## src/rtl/char_tracker_pkg.sv

```systemverilog
// Shared definitions for the falling-character tracker: field widths,
// character range, default bottom limit and the slot record.
package char_tracker_pkg;

    localparam logic [7:0] CH_A = 8'd65;
    localparam logic [7:0] CH_Z = 8'd90;

    localparam int unsigned CH_W  = 8;
    localparam int unsigned SPD_W = 3;
    localparam int unsigned X_W   = 9;
    localparam int unsigned XI_W  = 10;
    localparam int unsigned Y_W   = 10;

    localparam logic [X_W-1:0] X_LIMIT_DEF = 9'd464;

    // x carries one extra bit so x + spd cannot wrap before the limit test
    typedef struct packed {
        logic             valid;
        logic [CH_W-1:0]  ch;
        logic [SPD_W-1:0] spd;
        logic [XI_W-1:0]  x;
        logic [Y_W-1:0]   y;
    } slot_t;

    function automatic logic [SPD_W-1:0] norm_speed(input logic [SPD_W-1:0] s);
        return (s == '0) ? SPD_W'(1) : s;
    endfunction

endpackage

```

## src/rtl/char_match_sel.sv

```systemverilog
// Combinational key arbiter: among valid slots holding key_code, picks the
// one with the largest x, lowest index on a tie.
module char_match_sel
    import char_tracker_pkg::*;
#(
    parameter int unsigned SLOTS = 8,
    parameter int unsigned IDX_W = $clog2(SLOTS)
) (
    input  logic [SLOTS-1:0]      valid,
    input  logic [SLOTS*CH_W-1:0] ch,
    input  logic [SLOTS*XI_W-1:0] x,
    input  logic [CH_W-1:0]       key_code,
    output logic                  found,
    output logic [IDX_W-1:0]      idx
);

    logic [XI_W-1:0] best_x;
    logic            any;

    // strict '>' keeps the earliest index when x values tie
    always_comb begin
        any    = 1'b0;
        idx    = '0;
        best_x = '0;
        for (int unsigned i = 0; i < SLOTS; i++) begin
            if (valid[i] && (ch[i*CH_W +: CH_W] == key_code) &&
                (!any || (x[i*XI_W +: XI_W] > best_x))) begin
                any    = 1'b1;
                idx    = IDX_W'(i);
                best_x = x[i*XI_W +: XI_W];
            end
        end
        found = any;
    end

endmodule

```

## src/rtl/char_tracker.sv

```systemverilog
// Slot pool for falling characters: spawn, per-tick movement, key hits,
// bottom misses, saturating score counters and a renderer read port.
module char_tracker
    import char_tracker_pkg::*;
#(
    parameter int unsigned      SLOTS   = 8,
    parameter logic [X_W-1:0]   X_LIMIT = X_LIMIT_DEF,
    parameter int unsigned      CNT_W   = 16
) (
    input  logic                     clk,
    input  logic                     rst,
    input  logic                     spawn_req,
    input  logic [7:0]               spawn_ch,
    input  logic [2:0]               spawn_speed,
    input  logic [9:0]               spawn_y,
    output logic                     spawn_ack,
    input  logic                     tick,
    input  logic                     key_valid,
    input  logic [7:0]               key_code,
    output logic                     hit,
    output logic                     miss,
    output logic [CNT_W-1:0]         hit_cnt,
    output logic [CNT_W-1:0]         miss_cnt,
    input  logic [$clog2(SLOTS)-1:0] rd_idx,
    output logic                     rd_valid,
    output logic [7:0]               rd_ch,
    output logic [8:0]               rd_x,
    output logic [9:0]               rd_y,
    output logic                     full
);

    localparam int unsigned IDX_W = $clog2(SLOTS);
    localparam int unsigned K_W   = $clog2(SLOTS + 1);

    slot_t slots   [SLOTS];
    slot_t slots_n [SLOTS];

    logic [SLOTS-1:0]      valid_vec;
    logic [SLOTS*CH_W-1:0] ch_vec;
    logic [SLOTS*XI_W-1:0] x_vec;

    logic                  match_found;
    logic [IDX_W-1:0]      match_idx;
    logic                  hit_go;

    logic                  free_found;
    logic [IDX_W-1:0]      free_idx;
    logic                  spawn_go;

    logic [XI_W-1:0]       nx;
    logic [K_W-1:0]        miss_k;
    logic [CNT_W:0]        miss_sum;

    always_comb begin
        valid_vec = '0;
        ch_vec    = '0;
        x_vec     = '0;
        for (int unsigned i = 0; i < SLOTS; i++) begin
            valid_vec[i]             = slots[i].valid;
            ch_vec[i*CH_W +: CH_W]   = slots[i].ch;
            x_vec[i*XI_W +: XI_W]    = slots[i].x;
        end
    end

    char_match_sel #(
        .SLOTS (SLOTS),
        .IDX_W (IDX_W)
    ) u_match (
        .valid    (valid_vec),
        .ch       (ch_vec),
        .x        (x_vec),
        .key_code (key_code),
        .found    (match_found),
        .idx      (match_idx)
    );

    assign hit_go = key_valid && match_found;

    always_comb begin
        free_found = 1'b0;
        free_idx   = '0;
        for (int unsigned i = 0; i < SLOTS; i++) begin
            if (!slots[i].valid && !free_found) begin
                free_found = 1'b1;
                free_idx   = IDX_W'(i);
            end
        end
    end

    assign spawn_go = spawn_req && free_found;

    // Every decision reads the pre-edge slots; a freed slot only looks free next cycle.
    always_comb begin
        nx     = '0;
        miss_k = '0;
        for (int unsigned i = 0; i < SLOTS; i++) begin
            slots_n[i] = slots[i];
        end

        if (hit_go) begin
            slots_n[match_idx] = '0;
        end

        if (tick) begin
            for (int unsigned i = 0; i < SLOTS; i++) begin
                if (slots[i].valid && !(hit_go && (match_idx == IDX_W'(i)))) begin
                    nx = slots[i].x + XI_W'(slots[i].spd);
                    if (nx >= XI_W'(X_LIMIT)) begin
                        slots_n[i] = '0;
                        miss_k     = miss_k + K_W'(1);
                    end else begin
                        slots_n[i].x = nx;
                    end
                end
            end
        end

        if (spawn_go) begin
            slots_n[free_idx].valid = 1'b1;
            slots_n[free_idx].ch    = spawn_ch;
            slots_n[free_idx].spd   = norm_speed(spawn_speed);
            slots_n[free_idx].x     = '0;
            slots_n[free_idx].y     = spawn_y;
        end
    end

    assign miss_sum = {1'b0, miss_cnt} + (CNT_W+1)'(miss_k);

    always_ff @(posedge clk or posedge rst) begin
        if (rst) begin
            for (int unsigned i = 0; i < SLOTS; i++) begin
                slots[i] <= '0;
            end
            spawn_ack <= 1'b0;
            hit       <= 1'b0;
            miss      <= 1'b0;
            hit_cnt   <= '0;
            miss_cnt  <= '0;
        end else begin
            for (int unsigned i = 0; i < SLOTS; i++) begin
                slots[i] <= slots_n[i];
            end
            spawn_ack <= spawn_go;
            hit       <= hit_go;
            miss      <= (miss_k != '0);
            if (hit_go && !(&hit_cnt)) begin
                hit_cnt <= hit_cnt + CNT_W'(1);
            end
            if (miss_k != '0) begin
                miss_cnt <= miss_sum[CNT_W] ? '1 : miss_sum[CNT_W-1:0];
            end
        end
    end

    assign rd_valid = slots[rd_idx].valid;
    assign rd_ch    = slots[rd_idx].ch;
    assign rd_x     = slots[rd_idx].x[X_W-1:0];
    assign rd_y     = slots[rd_idx].y;
    assign full     = &valid_vec;

endmodule

```

## config.mk

```make
export PLATFORM = asap7
export DESIGN_NAME = char_tracker
export DESIGN_NICKNAME = d
export VERILOG_FILES = /design/src/rtl/char_tracker_pkg.sv /design/src/rtl/char_match_sel.sv /design/src/rtl/char_tracker.sv
export SDC_FILE = /design/constraint.sdc
export NUM_CORES = 1
export LEC_CHECK = 0
export BUFFER_PORTS_ARGS = -buffer_cell BUFx2_ASAP7_75t_R
export CAP_MARGIN = 20
export CORE_ASPECT_RATIO = 0.8
export CORE_MARGIN = 1
export CORE_UTILIZATION = 59
export CORNER = TC
export DETAILED_ROUTE_END_ITERATION = 12
export GPL_TIMING_DRIVEN = 0
export PLACE_DENSITY_LB_ADDON = 0.25
export RECOVER_POWER = 50
export SYNTH_ARGS = -nofsm -noshare
export SYNTH_HDL_FRONTEND = slang
export SYNTH_SLANG_ARGS = --single-unit
export TNS_END_PERCENT = 30
```

## constraint.sdc

```tcl
# times in ps, capacitances in fF
create_clock -name clk -period 6600 [get_ports clk]
set_clock_uncertainty 15 [all_clocks]
set_input_delay 1980 -clock clk [delete_from_list [all_inputs] [get_ports clk]]
set_output_delay 1980 -clock clk [all_outputs]
set_load 0.5 [all_outputs]
```

==> reports/qor.txt, run 1 <==
Outcome: finished with violations
Failing checks: slew limit
I/O Pins: 101
Xor-xnor portion of the synthesized cell area: 5.70%
Avg Cell Area, Syn: 0.127 µm²
Critical path peak fanout: 10
Minimum clock period: 4381 ps
Compound-Gate Fraction of Synth Area: 28.7%
CTS Sinks: 291
Worst R2R Path Depth: 63
Largest net degree at the start of global routing: 56
Ratio of cells with drive above 1 in the final layout: 29.4%
Synthesized area: 345 µm²
Max_slew headroom: -11.3%
CP endpoint kind: flip-flop
Max_cap viols: 0
Final slew viol count: 43
Setup tns final: 0 ps
Crit share post-route: 66.4%
FP Rows: 79
Vias in the first global route: 25500
Clock buffer count from CTS: 17
Post-CTS Repair Setup Buffers: 0
Initial Util: 60.0%
Leak: 303 nW
Largest family of logic cells by synthesized area: compound AO/OA/AOI/OAI gates
Clock transition at path regs: 18 ps
Skew-Pair Late Insertion Delay: 94 ps
Global-route wire length before repair: 14800 µm
RR Endpoint: miss_cnt[13]
Area delta synth->final: 9.37%
DR vias: 29800
WL final: 10100 µm
Seq/Total Area, Yosys: 31.9%
# port buffers: 93
Cell variety after synth: 51
# fillers: 3026
Crit path launch type: primary input
Worst path arrival time: 4438 ps
Mean routed wirelength per cell: 3.05 µm
H-tree depth: 1
Endpoints failing hold: 0
TritonRoute pass-1 iters: 4
DR iter-0 viols: 929
# placed instances: 3297
R2R Path Start: slots[255]
Design Power: 0.256 mW
Setup CP Type: in2reg
Max VDD drop: 0.000347 V
RSZ-0062 raised after global routing: no
Highest-delay cell along the critical path: FAx1
Die W: 29.0 µm
Most frequent cell on the critical path: FAx1
Gpl congestion: 0.693
Drt drc: 0
WP data required: 6657 ps
Clock Tree Buf Depth: 3
Simple-Gate Fraction of Synth Area: 23.1%
Adder-Cell Fraction of Synth Area: 1.81%
Die height: 23.6 µm
Worst reg-to-reg setup slack: 4055 ps
Ant diodes: 0
GR Overflow Total: 0
Hold_ws: 44.0 ps
Synth warn: 1
NumNets Final: 3176
Core box area: 576 µm²
Post-DRT Antenna Nets: 0
Hpwl dp: 7850 µm
Max Freq: 228 MHz
Post-Layout Cell Count: 3326
Flops & latches, synth: 291
Post-CTS Hold Buffers: 0
Crit-path max cell delay: 122 ps
Worst-Margin Slew: 356 ps
Critical path destination: miss_cnt[13]
Vias per Instance: 8.95
CTS tree: done
Most common cell after layout, fill and taps aside: INVx1
Total Die Area: 687 µm²
Setup crit start: key_code[4]
Most frequent cells in the layout: INVx1 (351), DFFASRHQNx1 (291), TIEHIx1 (291), BUFx2 (264), AO21x1 (229)
Resize count post-CTS: 0
Pwr dens: 679 mW/mm²
Hold WC Path Type: reg2reg
Final setup fails: 0
Total track usage: 17.2%
Post-synthesis cell count: 2711
Root buf cell: BUFx8
## cells by family (layout without fill, tap and decap cells)
family / Yosys count / after routing
XOR/XNOR: 122 / 122
buffers and inverters: 539 / 666
AND/OR/NAND/NOR: 855 / 855
other: 1 / 291
flip-flops: 291 / 291
AO/OA/AOI/OAI: 867 / 867
adder cells (fa/ha/maj): 36 / 36
## power breakdown
| part | switching [mW] | total (mW) | internal (mW) |
|---|---|---|---|
| Sequential | 0.0148 | 0.0797 | 0.0649 |
| Clock | 0.0194 | 0.0378 | 0.0184 |
| Combinational | 0.0751 | 0.139 | 0.0636 |
## per-stage QoR
step | utilization, % | worst slack (ps) | area, µm²
3_3_place_gp | 64.3 | 2200 | 371
2_1_floorplan | - | 2436 | 358
6_report | 65.6 | 2219 | 378
3_5_place_dp | 64.7 | 2167 | 373
4_1_cts | 65.9 | 2257 | 379
5_1_grt | 65.6 | 2163 | 378
## sequential cells by signal (all words and copies together) (netlist names)
name	count
slots	192
ch_vec	64
hit_cnt	16
miss_cnt	16
hit	1
miss	1
spawn_ack	1
## per-layer routing
layer / global-route usage, % / part of all wire, % / up-vias / wire length (µm)
M5: 3.10 / 3.2 / 24 / 321
M4: 7.57 / 21 / 305 / 2130
M6: 0.00905 / 0.31 / 2 / 31
M2: 41.6 / 30 / 15800 / 3050
M3: 32.6 / 45 / 3610 / 4600
M1: - / - / 10100 / -
M7: 0.0654 / 0.039 / - / 4
## Yosys cell counts (all sizes together)
cell type | number | area share, %
OA22 | 5 | 0.21
BUF | 188 | 4.3
OA31 | 11 | 0.70
OA222 | 1 | 0.051
AND3 | 117 | 3.0
AO32 | 141 | 4.8
XNOR2 | 88 | 4.1
FA | 21 | 1.2
TIEHI | 1 | 0.013
OA211 | 130 | 4.4
AO222 | 2 | 0.10
NAND2 | 184 | 4.7
OAI21 | 46 | 1.6
AO31 | 12 | 0.81
XOR2 | 34 | 1.6
AOI22 | 11 | 0.46
OAI22 | 5 | 0.21
MAJ | 15 | 0.57
NAND3 | 11 | 0.55
AOI21 | 44 | 1.5
AO221 | 19 | 0.80
AND5 | 15 | 0.61
AND4 | 31 | 0.92
OA21 | 123 | 3.6
AOI221 | 3 | 0.18
AND2 | 110 | 2.8
OR4 | 51 | 1.5
AO22 | 69 | 2.6
AO211 | 7 | 0.47
DFFASRHQN | 291 | 32
AO21 | 230 | 5.8
NOR2 | 107 | 2.7
AOI211 | 8 | 0.41
INV | 351 | 4.4
OR3 | 135 | 3.4
OR2 | 63 | 1.6
OR5 | 17 | 0.57
NOR3 | 14 | 0.65
## critical path: cells and delay by family
| kind | cells | cell delay [ps] |
|---|---|---|
| and+or+nand+nor | 27 | 984 |
| xor gates and xnor gates | 4 | 133 |
| adders and majority gates | 6 | 401 |
| buffers and inverters | 10 | 257 |
| AOI/OAI and AO/OA | 18 | 658 |
## worst min-delay path by stage
stage,start,end,slack [ps],cells past startpoint
floorplan,miss_cnt[15],miss_cnt[15],41,1
global placement,miss_cnt[15],miss_cnt[15],43,1
detailed placement,miss_cnt[15],miss_cnt[15],44,1
CTS,miss_cnt[15],miss_cnt[15],44,1
global route,miss_cnt[15],miss_cnt[15],46,1
finish,miss_cnt[15],miss_cnt[15],44,1
## cell type report
| class | count | area, µm² | area share, % |
|---|---|---|---|
| tie | 291 | 12.7 | 3.37 |
| buffer | 188 | 15.0 | 3.96 |
| sequential | 291 | 110 | 29.2 |
| inverter | 351 | 15.4 | 4.07 |
| tap | 198 | 5.77 | 1.53 |
| clock inverter | 6 | 1.05 | 0.278 |
| clock buffer | 23 | 5.69 | 1.51 |
| multi-input combinational | 1880 | 205 | 54.2 |
| timing repair buffer | 98 | 7.14 | 1.89 |
(Power assumes the default switching activity.)
==> run 2, diff against run 1 <==
ABC_AREA = 1   (was not set)
CORE_UTILIZATION = 57   (was 59)
clock period = 3900 ps   (was 6600 ps; I/O delays follow)
==> run 2 against run 1 <==
  * The run now ends clean
  * Utilization down 3.1 points
  * Global-route usage decreased by 1.5 points
  * Sequential share of layout area is 3.2 points lower
  * Die area up 16%
  * Register-to-register slack got worse by 2800 ps
  * Synthesized cell count up 21%
  * Count of clock-buffer cells in the layout did not move
  * Sequential power is 96% higher
  * Power up 120%
  * Critical path type unchanged
  * Largest cell class unchanged
  * Highest routed layer unchanged
==> reports/qor.txt, run 2 <==
Outcome: finished, final reports clean (was finished with violations)
Skew-Pair Late Insertion Delay: 96 ps (was 94 ps)
Most frequent cells in the layout: INVx1 (558), NAND2x1 (375), AO21x1 (343), NOR2x1 (304) (was INVx1 (351), DFFASRHQNx1 (291), TIEHIx1 (291), BUFx2 (264), AO21x1 (229))
H-tree depth: 1 (unchanged)
Post-DRT Antenna Nets: 0 (unchanged)
Top FF cell, synth: DFFASRHQNx1 (unchanged)
Drt drc: 0 (unchanged)
Minimum clock period: 3703 ps
Highest-delay cell along the critical path: FAx1 (unchanged)
Synth warn: 1 (unchanged)
TritonRoute pass-1 iters: 5 (was 4)
# port buffers: 95 (was 93)
Pwr dens: 1350 mW/mm² (was 679 mW/mm²)
Compound-Gate Fraction of Synth Area: 29.3% (was 28.7%)
Post-CTS Hold Buffers: 0 (unchanged)
Clock Tree Buf Depth: 3 (unchanged)
I/O Pins: 101 (unchanged)
Synthesized area: 390 µm² (was 345 µm²)
Vias in the first global route: 27100 (was 25500)
Max Freq: 270 MHz
Gpl congestion: 0.644 (was 0.693)
Initial Util: 57.5% (was 60.0%)
Clock transition at path regs: 16 ps (was 18 ps)
Clock buffer count from CTS: 19 (was 17)
Die height: 25.4 µm (was 23.6 µm)
Post-synth top area share: 28.3% (was 31.9%)
Hpwl dp: 8610 µm (was 7850 µm)
Mean routed wirelength per cell: 2.69 µm (was 3.05 µm)
Setup tns final: 0 ps (unchanged)
CP endpoint kind: flip-flop (unchanged)
Hold path cells: 1 (unchanged)
Post-synth ARST share: 100% (unchanged)
Synth area leader: DFFASRHQNx1 (unchanged)
Leak: 331 nW (was 303 nW)
Vias per Instance: 8.09 (was 8.95)
Ratio of cells with drive above 1 in the final layout: 18.2% (was 29.4%)
Max VDD drop: 0.000546 V (was 0.000347 V)
Setup ws final: 197 ps (was 2219 ps)
Most frequent cell on the critical path: NAND2x1 (was FAx1)
Largest cells by area after synthesis: DFFASRHQNx1 (28%), NAND2x1 (8.4%), AO21x1 (7.7%) (was DFFASRHQNx1 (32%), AO21x1 (5.8%), AO32x1 (4.7%))
Worst path arrival time: 3769 ps (was 4438 ps)
Most common cell after layout, fill and taps aside: INVx1 (unchanged)
Setup CP Type: in2reg (unchanged)
Hold WC Path Type: reg2reg (unchanged)
DR iter-0 viols: 920 (was 929)
CTS Sinks: 291 (unchanged)
Flops & latches, synth: 291 (unchanged)
Area delta synth->final: 8.67% (was 9.37%)
FP Rows: 86 (was 79)
Largest register FFs: 192 (unchanged)
Crit path launch type: primary input (unchanged)
Post-CTS Repair Setup Buffers: 0 (unchanged)
Global-route wire length before repair: 15500 µm (was 14800 µm)
Post-synthesis cell count: 3285 (was 2711)
WP data required: 3966 ps (was 6657 ps)
RSZ-0062 raised after global routing: no (unchanged)
Endpoints failing hold: 0 (unchanged)
Total track usage: 15.7% (was 17.2%)
Resize count post-CTS: 0 (unchanged)
Final setup fails: 0 (unchanged)
Post-Layout Cell Count: 3924 (was 3326)
DR vias: 31700 (was 29800)
Largest family of logic cells by synthesized area: compound AO/OA/AOI/OAI gates (unchanged)
Avg Cell Area, Syn: 0.119 µm² (was 0.127 µm²)
Top cells by count, synth: INVx1 (558), NAND2x1 (375), AO21x1 (343) (was INVx1 (351), DFFASRHQNx1 (291), AO21x1 (229))
Critical path peak fanout: 10 (unchanged)
Seq/Total Area, Yosys: 28.3% (was 31.9%)
Crit share post-route: 94.9%
Xor-xnor portion of the synthesized cell area: 5.88% (was 5.70%)
Final Util: 62.5% (was 65.6%)
Final slew viol count: 0 (was 43)
NumNets Final: 3755 (was 3176)
# placed instances: 3892 (was 3297)
Most flop-heavy register: slots (unchanged)
Crit-path max cell delay: 160 ps (was 122 ps)
Pre-CTS WS: 139 ps (was 2167 ps)
Root buf cell: BUFx8 (unchanged)
Ant diodes: 0 (unchanged)
Adder-Cell Fraction of Synth Area: 1.17% (was 1.81%)
Cell variety after synth: 40 (was 51)
GR Overflow Total: 0 (unchanged)
Worst R2R Path Depth: 86 (was 63)
Core box area: 678 µm² (was 576 µm²)
Worst-Margin Slew: 320 ps (was 356 ps)
Total Die Area: 793 µm² (was 687 µm²)
Largest net degree at the start of global routing: 60 (was 56)
Max_cap viols: 0 (unchanged)
Simple-Gate Fraction of Synth Area: 25.3% (was 23.1%)
Top-count cell post-synth: INVx1 (unchanged)
Die W: 31.2 µm (was 29.0 µm)
CTS tree: done (unchanged)
# fillers: 4038 (was 3026)
WL final: 10600 µm (was 10100 µm)
Max_slew headroom: 0.114% (was -11.3%)
[run 2: cell types whose count changed after synthesis, sizes merged, moves of 106 or more]
| cell | previous run | this run |
|---|---|---|
| OAI21 | 46 | 216 |
| AO21 | 230 | 343 |
| OR3 | 135 | 29 |
| INV | 351 | 561 |
| NAND2 | 184 | 389 |
| NOR2 | 107 | 320 |
| AOI21 | 44 | 215 |
[run 2: area by class of cell]
cell class	instances	area, µm²	share of cell area [%]
tap	216	6.30	1.49
inverter	561	24.6	5.81
timing repair buffer	101	7.36	1.74
clock inverter	9	1.12	0.265
buffer	184	14.6	3.44
sequential	291	110	26.0
clock buffer	23	6.34	1.50
multi-input combinational	2248	240	56.7
tie	291	12.7	3.00
[run 2: critical path, delay by kind of cell]
family	cells	cell delay (ps)
AOI/OAI and AO/OA	24	645
adders and majority gates	4	323
and+or+nand+nor	44	1134
xor gates and xnor gates	1	36
buffers and inverters	14	395
[run 2: routing by layer]
metal / vias to the layer above / wire [µm] / GRT usage (%)
M6: 8 / 10 / 0
M1: 11400 / - / -
M3: 2805 / 4940 / 30.6
M5: 18 / 160 / 1.53
M7: - / 13 / 0
M4: 198 / 1920 / 6.00
M2: 17300 / 3530 / 38.8
[run 2: where the power goes]
part | leakage, nW | switching (mW) | internal [mW]
registers | 48.0 | 0.0294 | 0.126
clock network | 11.1 | 0.0354 | 0.0357
logic | 272 | 0.205 | 0.140
total | 331 | 0.270 | 0.302
[run 2: metrics by stage]
step / instance area, µm² / hold slack [ps] / power, mW
finish: 424 / 44.9 / 0.572
CTS: 426 / 44.8 / 0.567
global route: 424 / 46.3 / 0.589
global placement: 416 / 42.3 / 0.495
detailed placement: 418 / 45.4 / 0.497
floorplan: 403 / 41.2 / 0.445
[run 2: path summary, 6_finish.rpt]
kind                            slack, ps   startpoint     endpoint
worst max-delay path                  197  key_code[6]  miss_cnt[5]
worst min-delay path                   45  hit_cnt[14]  hit_cnt[14]
worst max register to register       1210   slots[255]  miss_cnt[5]
worst min register to register         45  hit_cnt[14]  hit_cnt[14]
max in group asynchronous            2393          rst   ch_vec[40]
min in group asynchronous            1131          rst   hit_cnt[5]
[run 2: cells by family after synthesis]
kind of cell,count (synthesis)
AO/OA/AOI/OAI,1067
adder cells (fa/ha/maj),23
XOR/XNOR,143
AND/OR/NAND/NOR,1015
buffers and inverters,745
flip-flops,291
other,1
